File: src/rtl/sphere_list_traverser.sv
// sphere_list_traverser
//
// Walks one ray across a table of NUM_SPHERES spheres, presenting one sphere
// per cycle to the downstream SphereHit stage, and reduces the returned hit
// stream to the closest hit. The result is offered with a valid/ready pair.
//
// Optional feature macro: SPHERE_TRAVERSE_EARLY_EXIT_EN
//   When defined, an any-hit query stops issuing as soon as a hit arrives.
//   When undefined, any_hit is captured but has no effect.
//
// Packed record layouts (MSB first):
//   ray      : 6 x 32-bit Fixed (origin xyz, direction xyz)       [191:0]
//   sphere   : 4 x 32-bit Fixed (center xyz, radius)              [127:0]
//   color    : RGB8                                               [23:0]
//   pi       : primitive index, all ones = NULL                   [15:0]
//   st       : surface type, 0 = ST_None                          [1:0]
//   hit data : {bHit[74], T[73:42] signed, PI[41:26], ST[25:24], color[23:0]}
//
// Ports:
//   clk, resetn         clock, synchronous active-low reset
//   start, ray, any_hit traversal request (accepted in IDLE only)
//   busy                high whenever not IDLE
//   sph_idx             sphere table read address
//   sph*                combinational table read data
//   hit_*               operands to SphereHit
//   hit_data            SphereHit result (HIT_LATENCY edges after issue)
//   out_valid/out_ready/out_hit  closest-hit result handshake
//
// States:
//   IDLE   | waiting for start
//   ISSUE  | presenting one sphere per cycle
//   DRAIN  | waiting for in-flight results to come back
//   OUTPUT | result held on out_hit until out_ready

module sphere_list_traverser #(
    parameter int NUM_SPHERES = 8,
    parameter int HIT_LATENCY = 1,
    localparam int IDX_W      = (NUM_SPHERES > 1) ? $clog2(NUM_SPHERES) : 1,
    localparam int FIXED_W    = 32,
    localparam int RAY_W      = 6 * FIXED_W,
    localparam int SPHERE_W   = 4 * FIXED_W,
    localparam int RGB_W      = 24,
    localparam int PI_W       = 16,
    localparam int ST_W       = 2,
    localparam int HIT_W      = 1 + FIXED_W + PI_W + ST_W + RGB_W
) (
    input  logic                clk,
    input  logic                resetn,
    input  logic                start,
    input  logic [RAY_W-1:0]    ray,
    input  logic                any_hit,
    output logic                busy,
    output logic [IDX_W-1:0]    sph_idx,
    input  logic [SPHERE_W-1:0] sph,
    input  logic [RGB_W-1:0]    sph_color,
    input  logic [PI_W-1:0]     sph_pi,
    input  logic [ST_W-1:0]     sph_st,
    output logic [RAY_W-1:0]    hit_ray,
    output logic [SPHERE_W-1:0] hit_sphere,
    output logic [RGB_W-1:0]    hit_color,
    output logic [PI_W-1:0]     hit_pi,
    output logic [ST_W-1:0]     hit_st,
    input  logic [HIT_W-1:0]    hit_data,
    output logic                out_valid,
    input  logic                out_ready,
    output logic [HIT_W-1:0]    out_hit
);

    typedef enum logic [1:0] {IDLE, ISSUE, DRAIN, OUTPUT} state_t;

    localparam logic [PI_W-1:0]    NULL_PI   = '1;
    localparam logic [FIXED_W-1:0] FIXED_MAX = {1'b0, {(FIXED_W-1){1'b1}}};
    localparam logic [HIT_W-1:0]   BEST_INIT = {1'b0, FIXED_MAX, NULL_PI, {ST_W{1'b0}}, {RGB_W{1'b0}}};

    state_t                 state, state_nx;
    logic [RAY_W-1:0]       ray_q;
    logic                   any_hit_q;
    logic [IDX_W-1:0]       cnt;
    logic [HIT_LATENCY-1:0] inflight;
    logic [HIT_W-1:0]       best;
    logic [HIT_W-1:0]       out_hit_q;

    logic                   push;
    logic                   cand_valid;
    logic                   cand_hit;
    logic signed [FIXED_W-1:0] cand_t;
    logic                   best_hit;
    logic signed [FIXED_W-1:0] best_t;
    logic                   take;
    logic                   last_idx;
    logic                   early_exit;

    assign cand_valid = inflight[HIT_LATENCY-1];
    assign cand_hit   = hit_data[HIT_W-1];
    assign cand_t     = hit_data[HIT_W-2 -: FIXED_W];
    assign best_hit   = best[HIT_W-1];
    assign best_t     = best[HIT_W-2 -: FIXED_W];

    // Strict less-than so that an equal T keeps the earlier (lower index) hit.
    assign take     = cand_valid && cand_hit && (!best_hit || (cand_t < best_t));
    assign last_idx = (cnt == IDX_W'(NUM_SPHERES - 1));

`ifdef SPHERE_TRAVERSE_EARLY_EXIT_EN
    assign early_exit = any_hit_q && cand_valid && cand_hit;
`else
    // any_hit is still captured so the port behaves identically; it never
    // affects sequencing in this build.
    assign early_exit = any_hit_q & 1'b0;
`endif

    always_comb begin
        state_nx = state;
        case (state)
            IDLE:    if (start) state_nx = ISSUE;
            ISSUE:   if (last_idx || early_exit) state_nx = DRAIN;
            DRAIN:   if (inflight == '0) state_nx = OUTPUT;
            OUTPUT:  if (out_ready) state_nx = IDLE;
            default: state_nx = IDLE;
        endcase
    end

    // The in-flight bit is loaded on the edge that begins a sphere's
    // presentation cycle, so it reaches the last stage exactly when that
    // sphere's hit_data is sampled HIT_LATENCY edges later.
    assign push = (state_nx == ISSUE);

    always_ff @(posedge clk) begin
        if (!resetn) begin
            state     <= IDLE;
            ray_q     <= '0;
            any_hit_q <= 1'b0;
            cnt       <= '0;
            inflight  <= '0;
            best      <= BEST_INIT;
            out_hit_q <= BEST_INIT;
        end else begin
            state       <= state_nx;
            inflight[0] <= push;
            for (int i = 1; i < HIT_LATENCY; i++) begin
                inflight[i] <= inflight[i-1];
            end

            if (state == IDLE && start) begin
                ray_q     <= ray;
                any_hit_q <= any_hit;
                cnt       <= '0;
                best      <= BEST_INIT;
            end else begin
                if (take) begin
                    best <= hit_data;
                end
                if (state == ISSUE) begin
                    cnt <= cnt + IDX_W'(1);
                end
            end

            if (state == DRAIN && state_nx == OUTPUT) begin
                out_hit_q <= best;
            end
        end
    end

    assign busy       = (state != IDLE);
    assign sph_idx    = cnt;
    assign hit_ray    = ray_q;
    assign hit_sphere = sph;
    assign hit_color  = sph_color;
    assign hit_st     = sph_st;
    assign hit_pi     = (state == ISSUE) ? sph_pi : NULL_PI;
    assign out_valid  = (state == OUTPUT);
    assign out_hit    = out_hit_q;

endmodule

File: config.mk
export PLATFORM = asap7
export DESIGN_NAME = sphere_list_traverser
export DESIGN_NICKNAME = d
export VERILOG_FILES = /design/src/rtl/sphere_list_traverser.sv
export SDC_FILE = /design/constraint.sdc
export NUM_CORES = 1
export LEC_CHECK = 0
export BUFFER_PORTS_ARGS = -buffer_cell BUFx2_ASAP7_75t_R
export CORE_AREA = 1 1 29.5 29.7
export CORNER = BC
export CTS_CLUSTER_DIAMETER = 40
export DETAILED_ROUTE_END_ITERATION = 12
export DIE_AREA = 0 0 30.5 30.7
export PLACE_DENSITY_LB_ADDON = 0.1
export RECOVER_POWER = 100
export SLEW_MARGIN = 25
export SYNTH_ARGS = -nofsm -noshare
export SYNTH_HDL_FRONTEND = slang
export SYNTH_SLANG_ARGS = --single-unit
File: constraint.sdc
# times in ps, capacitances in fF
create_clock -name clk -period 390 [get_ports clk]
set_input_delay 78 -clock clk [delete_from_list [all_inputs] [get_ports clk]]
set_output_delay 78 -clock clk [all_outputs]
set_load 2 [all_outputs]
== Yosys cells after proc, flatten, opt, wreduce, memory -nomap -nowiden ==
Index checks and enable logic that the tools add are counted.
Storage, ports and cells
  register bits after elaboration: 348
  bits in writable memories: 0
  word-level logic and storage cells: 30
  memory bits (read-only): 0
  bits in latches: 0
  output and inout bits: 442
  memories kept: 0
  bits of input ports: 442
Operators by class
  reduce and logical (&&, ||, !) cells: 9
  div/mod/pow operators: 0
  add/subtract/negate cells: 1
  shifts and indexed selects: 0
  muxes and demuxes: 6
  equal/unequal tests: 6
  order comparisons: 1
  $mul: 0
  bitwise gates (word level): 1
Operators by type and width (number)
  less-than comparator 32 bit: 1
  2-to-1 mux 16 bit: 1
  2-to-1 mux 2 bit: 4
  case mux 2 bit (4 select lines): 1
  equality test 2 bit, second input constant: 3
  equality test 2 x 1 -> 1 bit, second input constant: 2
  logical AND 1 bit: 4
  adder 3 x 1 -> 3 bit, second input constant: 1
  equality test 3 bit, second input constant: 1
  zero test 2 bit: 1
  nonzero test 2 bit: 1
  OR reduction 2 bit: 1
  zero test 1 bit: 1
  logical OR 1 bit: 1
  NOT 1 bit: 1

== Logic depth before layout (Yosys ltp) ==
Gate-level depths: netlist of the first run.
  depth after elaboration: 5
  gate-level depth with buffers: 9

== Worst setup path before layout of the first run ==
No wires, ideal clock.
  kind: input port to flip-flop
  from: input port hit_data[71]
  to: register best[14]
  cell stages on the path: 9
  slack: 108.0 ps
  data required time: 379.9 ps
  library setup time: 10.1 ps
  data arrival time: 271.9 ps
  path buffers: 2
  path through: XOR2x2 OA211x2 OA211x2 OA21x2 AO221x1 BUFx6f BUFx6f OR3x1 OA211x2
On the way
  longest elaborated chain between the ends: 3
RTL lines
  from (decl): line 63  | input logic [HIT_W-1:0] hit_data,
  less-than comparator 32 bit: line 100  | assign take = cand_valid && cand_hit && (!best_hit || (cand_t < best_t));
  logical OR 1 bit: line 100
  logical AND 1 bit: line 100
  to (signal assigned): line 150  | best <= hit_data;
  to (decl): line 80  | logic [HIT_W-1:0] best;
Every way passes these cells.
A chain may end at the register's enable or synchronous reset.

== Worst setup path in the final report of the first run ==
  from: register state[1]
  to: register ray_q[58], in the netlist hit_ray[58]
On the way
  longest elaborated chain between the ends: 2
RTL lines
  from (decl): line 75  | state_t state, state_nx;
  from (signal assigned): line 137  | state <= state_nx;
  zero test 2 bit: line 143  | if (state == IDLE && start) begin
  logical AND 1 bit: line 143
  to (signal assigned): line 144  | ray_q <= ray;
  to (decl): line 76  | logic [RAY_W-1:0] ray_q;
Every way passes these cells.

==> results.toml, run 1 <==
[place]
io_buffers = 574
dp.cells = 2423
routabilityCongestion = 0.576
dp_hpwl_mm = 4.97
place_area_um2 = 258

[logic_synthesis]
seq_area_frac_synth = 0.449
yosysMostFrequentCell = "DFFHQNx1"
synth_common_cells = "348 x DFFHQNx1, 323 x NAND2x1, 304 x INVx1"
yosysTopAreaCell = "DFFHQNx1"
async_flop_share = 0
netlist.area_leader.share = 0.449
synth_area_um2 = 226
synth_area_per_cell_um2 = 0.123
synth_seq_cells = 348
synth-main-ff-cell = "DFFHQNx1"
yosysWarnings = 1
synth_nets = 2278
netlist-cell-type-count = 29
yosys-top-cells-area = "DFFHQNx1 45%, OA211x2 13%, NAND2x1 12%, BUFx2 8.9%, INVx1 5.9%"
syn_inst = 1836

[cells_and_area]
area_delta_synth_final_pct = 17.9
antenna_cells = 0
final_cell_count_no_fill = 2460
drive_above_1_share = 0.474
final_cell_area_um2 = 267
num-nets-final = 2622

[clock_tree]
hold_buffers = 0
cts.path.max_buffers = 3
cts_tree = "built"
htree_levels = 1
cts_setup_buffers = 0
insertion_delay_ps = 71
cts_resized = 0
clk_pin_slew_ps = 16
clock-root-buffer = "BUFx8"
numCtsBuffers = 21
clock_sinks = 348

[die]
core-area_um2 = 814
die_y_um = 30.7
die_area_um2 = 936
ios = 884
start_util = 0.278
row_count = 106
die_x_um = 30.5

[timing]
fmax_mhz = 2940
drv_slew = 0
slew-limit-headroom = 0.124
hold_viol_final = 0
rsz0062_at_grt = "false"
tightest_slew_ps = 280
min_period_over_period = 0.873
tns_ps = 0
fin_skew_ps = 7.41
setup_viol = 0
finalCriticalPeriod_ps = 341

[run_status]
status = "complete, no violations"

[route]
avgViaCountPerCell = 6.80
routed_wl_mm = 6.73
drt_iter0_drc = 286
drc = 0
drtAntennaViolNets = 0
first_pass_iters = 4
routedWlPerCell_um = 2.74
dr_total_vias = 16700

[hold_path]
timing.hold.worst_path_depth = 2
holdCritPathClass = "input pin to register"

[setup_path]
path_buf_inv = 2
r2r_slack_ps = 49
path_cells = "INVx1, OR3x1, BUFx6f, NAND2x1, OA211x2"
path_depth = 5
r2r_start = "state[1]"
worstSetupStartpoint = "state[1]"
path_max_fanout = 110
crit_path_top_delay_cell = "DFFHQNx1"
worstSetupStartpointType = "register"
crit_family = "simple AND/OR/NAND/NOR gates"
crit_path_end_kind = "register"
endpoint = "hit_ray[58]"
cp.arrival_ps = 399
path_class = "register to register"
crit_required_ps = 448
cp_slowest_stage_delay_ps = 61
reg2reg_depth = 5
r2r_end = "hit_ray[58]"

[flow_run]
max_cap_violations = 0

[global_route]
grt_pass1_wl_mm = 9.50
grt_pass1_vias = 15400
overflow = 0
grt_start_max_net_pins = 111
grt_use_total = 0.0813

[power_and_ir_drop]
power_density_nw_per_um2 = 11500
peakVddDrop_v = 0.00353
leakage_nw = 172
## metal layers
metal	wire [um]	vias to the layer above	global-route usage
M1	-	6450	-
M3	2530	1053	0.134
M4	1020	544	0.0571
M5	586	136	0.0339
M7	3	-	0.000179
M2	2510	8539	0.173
M6	91	16	0.0120
## kinds of logic (layout without fill, tap and decap cells)
kind of cell / count (synthesis) / count (layout) / share of synthesized area
compound gates: 385 / 385 / 0.191
xor+xnor: 16 / 16 / 0.0113
fa+ha+maj: 4 / 4 / 0.00232
buf+inv: 589 / 947 / 0.152
flops: 348 / 348 / 0.449
simple gates: 494 / 494 / 0.195
## power breakdown
group	leakage (nW)	internal (mW)	switching, mW
clock network	8.61	0.615	0.508
logic	110	0.245	0.222
registers	52.8	1.43	0.0499
total	172	2.29	0.780
## sequential cells by signal, indices dropped and copies added, names as in the netlist
signal and cells:
best 75, cand_valid 1, hit_ray 192, out_hit 75
sph_idx 3, state 2
## layout by cell type, fill, tap and decap left out, types with 2 or more instances in the layout
cell type,count
OA21x2,53
BUFx6f,7
AND2x2,56
OR2x2,5
BUFx4f,3
AND4x1,6
AOI21x1,2
XOR2x2,14
OR3x1,47
OA211x2,259
XNOR2x2,2
NOR2x1,4
INVx1,304
MAJx2,4
BUFx12,5
AO221x1,4
BUFx3,8
BUFx2,595
DFFHQNx1,348
OR4x1,48
INVx6,2
NAND2x1,322
AO22x1,8
AND3x1,3
BUFx8,3
AO21x1,51
BUFx16f,18
AOI22x1,3
## area by class of cell
| cell class | instances | area [um2] |
|---|---|---|
| fillers | 4031 | 548 |
| clock inverters | 3 | 0.306 |
| inverters | 304 | 13.3 |
| multi-input cells | 899 | 90.5 |
| clock buffers | 34 | 8.54 |
| flip-flops and latches | 348 | 101 |
| well taps | 266 | 7.76 |
| repair buffers | 606 | 44.8 |
## through the flow
| step | hold slack, ps | total power, mW | worst slack, ps | utilization |
|---|---|---|---|---|
| floorplan | 35.3 | 1.87 | 108 | - |
| global placement | 36.8 | 1.99 | 56.2 | 0.317 |
| detailed placement | 36.7 | 1.99 | 56.5 | 0.317 |
| CTS | 17.0 | 3.09 | 85.1 | 0.328 |
| global route | 17.8 | 3.15 | 39.3 | 0.327 |
| finish | 24.7 | 3.07 | 49.4 | 0.327 |
## worst min path at each step
stage,slack [ps],start,end
finish,25,ray[134],hit_ray[134]
global route,18,ray[177],hit_ray[177]
CTS,17,ray[58],hit_ray[58]
detailed placement,37,best[74],best[74]
global placement,37,best[74],best[74]
floorplan,35,best[74],best[74]
## worst register-to-register path, stage by stage (launching register included)
cell	delay (ps)
DFFHQNx1	61
INVx1	14
OR3x1	56
BUFx6f	54
NAND2x1	119
OA211x2	24
Note: power is estimated with default switching activity, not from simulation.
==> run 2: changes to the inputs <==
--- a/config.mk
+++ b/config.mk
@@ -11,7 +11,7 @@
 export CTS_CLUSTER_DIAMETER = 40
 export DETAILED_ROUTE_END_ITERATION = 12
 export DIE_AREA = 0 0 30.5 30.7
-export PLACE_DENSITY_LB_ADDON = 0.1
+export PLACE_DENSITY_LB_ADDON = 0.25
 export RECOVER_POWER = 100
 export SLEW_MARGIN = 25
 export SYNTH_ARGS = -nofsm -noshare
==> results.toml, run 2 (synthesis results as in run 1) <==
[run_status]
status = "complete, no violations"

[cells_and_area]
final_cell_mix = "591 x BUFx2, 348 x DFFHQNx1, 322 x NAND2x1, 304 x INVx1, 259 x OA211x2"
drive_above_1_share = 0.473
fin_util = 0.328
area_delta_synth_final_pct = 18.0
antenna_cells = 0
largest_reg_flops = 192
n_fill_cell = 3887
multiInputGateArea_um2 = 90.5
num-nets-final = 2618
seq_area_um2 = 101
layout_commonest_cell = "BUFx2"

[timing]
slew-limit-headroom = 0.115
tns_ps = 0
min_period_over_period = 0.854
finalCriticalPeriod_ps = 333
tightest_slew_ps = 283
fmax_mhz = 3000
drv_slew = 0
hold_viol_final = 0
setup_viol = 0
fin_hold_ws_ps = 24.3
fin_skew_ps = 8.66
rsz0062_at_grt = "false"

[power_and_ir_drop]
pwr-share-seq = 0.478
power.internal_mw = 2.32
p_clk_frac = 0.371
leakage_nw = 172
netSwitchingPower_mw = 0.784
p_total_mw = 3.10
power_density_nw_per_um2 = 11600
switching_share = 0.253
peakVddDrop_v = 0.00333
p_comb_frac = 0.152

[setup_path]
crit_required_ps = 447
crit_path_end_kind = "register"
r2r_slack_ps = 57
path_class = "register to register"
path_max_fanout = 73
worstSetupStartpointType = "register"
cp.arrival_ps = 390

[clock_tree]
clock_sinks = 348
htree_levels = 1
insertion_delay_ps = 73
cts_tree = "built"
clk_pin_slew_ps = 15
numCtsBuffers = 21
clock-root-buffer = "BUFx8"
cts.path.max_buffers = 3
cts_resized = 0
cts_setup_buffers = 0
hold_buffers = 0

[global_route]
overflow = 0
grt_use_total = 0.0839
grt_pass1_wl_mm = 9.72
grt_start_max_net_pins = 113
grt_pass1_vias = 15700

[place]
dp_hpwl_mm = 5.12
io_buffers = 574
routabilityCongestion = 0.587

[route]
avgViaCountPerCell = 6.94
routedWlPerCell_um = 2.82
drtAntennaViolNets = 0
dr_total_vias = 17000
wl_m4_mm = 1.05
drc = 0
wl_m2_mm = 2.52
routed_wl_mm = 6.91
first_pass_iters = 4
dr_wl_m3_mm = 2.58
drt_iter0_drc = 341

[die]
die_x_um = 30.5
ios = 884
core-area_um2 = 814
die_area_um2 = 936
start_util = 0.278
die_y_um = 30.7
row_count = 106

[flow_run]
max_cap_violations = 0

[hold_path]
holdCritPathClass = "input pin to register"
run 2: cell types whose count changed in the layout (fill, tap and decap cells not counted), sizes merged:
cell	previous run	this run
BUF	640	635
run 2: critical path: stages (launching register included):
cell and delay [ps]:
DFFHQNx1 61, INVx1 14, OR3x4 51, BUFx2 73, NAND2x1 32, OA211x2 24
run 2: metal layers:
layer	part of all wire	global-route usage
M7	0.00029	0
M5	0.090	0.0368
M3	0.37	0.137
M4	0.15	0.0544
M2	0.37	0.180
M6	0.020	0.0181
run 2: layout make-up:
type                    count  share of cell area
clock inverters             3             0.00137
well taps                 266              0.0291
repair buffers            602               0.167
inverters                 304              0.0498
clock buffers              33              0.0330
flip-flops and latches    348               0.380
multi-input cells         899               0.339
run 2: stage by stage:
stage / instance area (um2) / worst slack [ps] / cells
floorplan: 226 / 108 / 1836
global placement: 258 / 68.8 / 2417
detailed placement: 258 / 67.4 / 2417
CTS: 267 / 81.7 / 2453
global route: 267 / 46.0 / 2455
finish: 267 / 56.9 / 2455
run 2: power by group through the flow:
stage	Combinational [mW]	Clock [mW]	Sequential, mW
after floorplan	0.346	0	1.52
final	0.470	1.15	1.48
after global placement	0.461	0	1.52
after global routing	0.493	1.21	1.48
after detailed placement	0.462	0	1.52
after CTS	0.464	1.17	1.48
run 2: path summary, 6_finish.rpt:
check / start / end / depth (start not counted)
worst min-delay path: ray[97] / hit_ray[97] / 2
worst max register to register: state[1] / hit_ray[61] / 5
worst min register to register: best[74] / best[74] / 1
worst max-delay path: state[1] / hit_ray[61] / 5
==> run 3: changes to the inputs <==
--- a/config.mk
+++ b/config.mk
@@ -6,11 +6,11 @@
 export NUM_CORES = 1
 export LEC_CHECK = 0
 export BUFFER_PORTS_ARGS = -buffer_cell BUFx2_ASAP7_75t_R
-export CORE_AREA = 1 1 29.5 29.7
+export CORE_AREA = 1 1 32.9 29.9
 export CORNER = BC
 export CTS_CLUSTER_DIAMETER = 40
 export DETAILED_ROUTE_END_ITERATION = 12
-export DIE_AREA = 0 0 30.5 30.7
+export DIE_AREA = 0 0 33.9 30.9
 export PLACE_DENSITY_LB_ADDON = 0.25
 export RECOVER_POWER = 100
 export SLEW_MARGIN = 25
==> results.toml, run 3 (synthesis results as in run 1) <==
[cells_and_area]
drive_above_1_share = 0.473
multiInputGateArea_um2 = 90.4
seq_area_um2 = 101
antenna_cells = 0
layout_commonest_cell = "BUFx2"
largest_reg_flops = 192
fin_util = 0.294
num-nets-final = 2621
final_cell_mix = "586 x BUFx2, 348 x DFFHQNx1, 322 x NAND2x1, 304 x INVx1, 259 x OA211x2"
area_delta_synth_final_pct = 18.5
n_fill_cell = 4273
final_cell_count_no_fill = 2459

[place]
io_buffers = 574
dp_hpwl_mm = 4.95
routabilityCongestion = 0.563
dp.cells = 2420

[clock_tree]
clock_sinks = 348
cts_resized = 0
numCtsBuffers = 21
cts_tree = "built"
clock-root-buffer = "BUFx8"
clk_pin_slew_ps = 16
htree_levels = 1
cts_setup_buffers = 0
hold_buffers = 0
insertion_delay_ps = 72
cts.path.max_buffers = 3

[timing]
fin_hold_ws_ps = 24.2
fin_skew_ps = 8.13
fmax_mhz = 2900
drv_slew = 0
slew-limit-headroom = 0.205
hold_viol_final = 0
min_period_over_period = 0.883
finalCriticalPeriod_ps = 344
tightest_slew_ps = 255
rsz0062_at_grt = "false"
setup_viol = 0
tns_ps = 0

[die]
start_util = 0.248
die_x_um = 33.9
ios = 884
core-area_um2 = 912
row_count = 106
die_y_um = 30.9
die_area_um2 = 1050

[route]
avgViaCountPerCell = 6.85
drc = 0
first_pass_iters = 4
routed_wl_mm = 6.72
drt_iter0_drc = 352
dr_total_vias = 16900
routedWlPerCell_um = 2.73
drtAntennaViolNets = 0

[setup_path]
cp.arrival_ps = 405
crit_path_end_kind = "register"
path_max_fanout = 33
r2r_start = "state[0]"
crit_required_ps = 451
r2r_slack_ps = 46
r2r_end = "best[67]"
worstSetupStartpointType = "register"
reg2reg_depth = 7
path_class = "register to register"

[hold_path]
hold_start = "ray[38]"
holdCritPathClass = "input pin to register"
timing.hold.worst_path_depth = 2
whs_endpoint = "hit_ray[38]"

[run_status]
status = "complete, no violations"

[global_route]
grt_start_max_net_pins = 96
grt_pass1_vias = 15800
grt_pass1_wl_mm = 9.60
grt_use_total = 0.0729
overflow = 0

[flow_run]
max_cap_violations = 0

[power_and_ir_drop]
power_density_nw_per_um2 = 11700
leakage_nw = 174
peakVddDrop_v = 0.00537
p_total_mw = 3.13
-- run 3: cell count changes in the layout (fill, tap and decap cells not counted), moves of 2 or more --
| cell | delta |
|---|---|
| BUFx12 | +2 |
| BUFx2 | -5 |
| BUFx3 | +2 |
| BUFx4f | -3 |
| BUFx6f | +2 |
| INVx5 | +3 |
| INVx6 | +2 |
-- run 3: worst max-delay path by stage --
stage          cells past startpoint         to          from
3_5_place_dp                       9   best[67]  hit_data[71]
5_1_grt                            7   best[64]      state[0]
2_1_floorplan                      9   best[14]  hit_data[71]
4_1_cts                            4  hit_pi[4]      state[1]
6_report                           7   best[67]      state[0]
3_3_place_gp                       9   best[63]  hit_data[71]
-- run 3: metal layers --
metal	wire length, um	track usage	vias to the layer above
M2	2560	0.161	8657
M4	959	0.0453	519
M6	95	0.0116	0
M5	578	0.0337	146
M7	0	0	-
M1	-	-	6448
M3	2520	0.118	1082
-- run 3: final cells by class --
type                       count  share of cell area
clock inverter                 7             0.00348
clock buffer                  30              0.0328
multi-input combinational    899               0.338
timing repair buffer         605               0.169
tap                          266              0.0289
inverter                     304              0.0496
sequential                   348               0.379
-- run 3: per-stage QoR --
| step | cell area [um2] | setup WS (ps) |
|---|---|---|
| finish | 268 | 45.6 |
| global route | 268 | 32.0 |
| CTS | 268 | 79.8 |
| detailed placement | 258 | 64.7 |
| global placement | 258 | 65.3 |
| floorplan | 226 | 108 |
-- run 3: worst max-delay path: stages (launching register included) --
cell      delay [ps]
DFFHQNx1          36
BUFx2             32
INVx1             29
OR3x4             56
AND2x2            52
BUFx3             50
NAND2x1           21
OA21x2            19
-- run 3: report_power, final --
group          internal [mW]  switching, mW
combinational          0.243          0.222
sequential              1.43         0.0513
clock                  0.655          0.525
total                   2.33          0.798
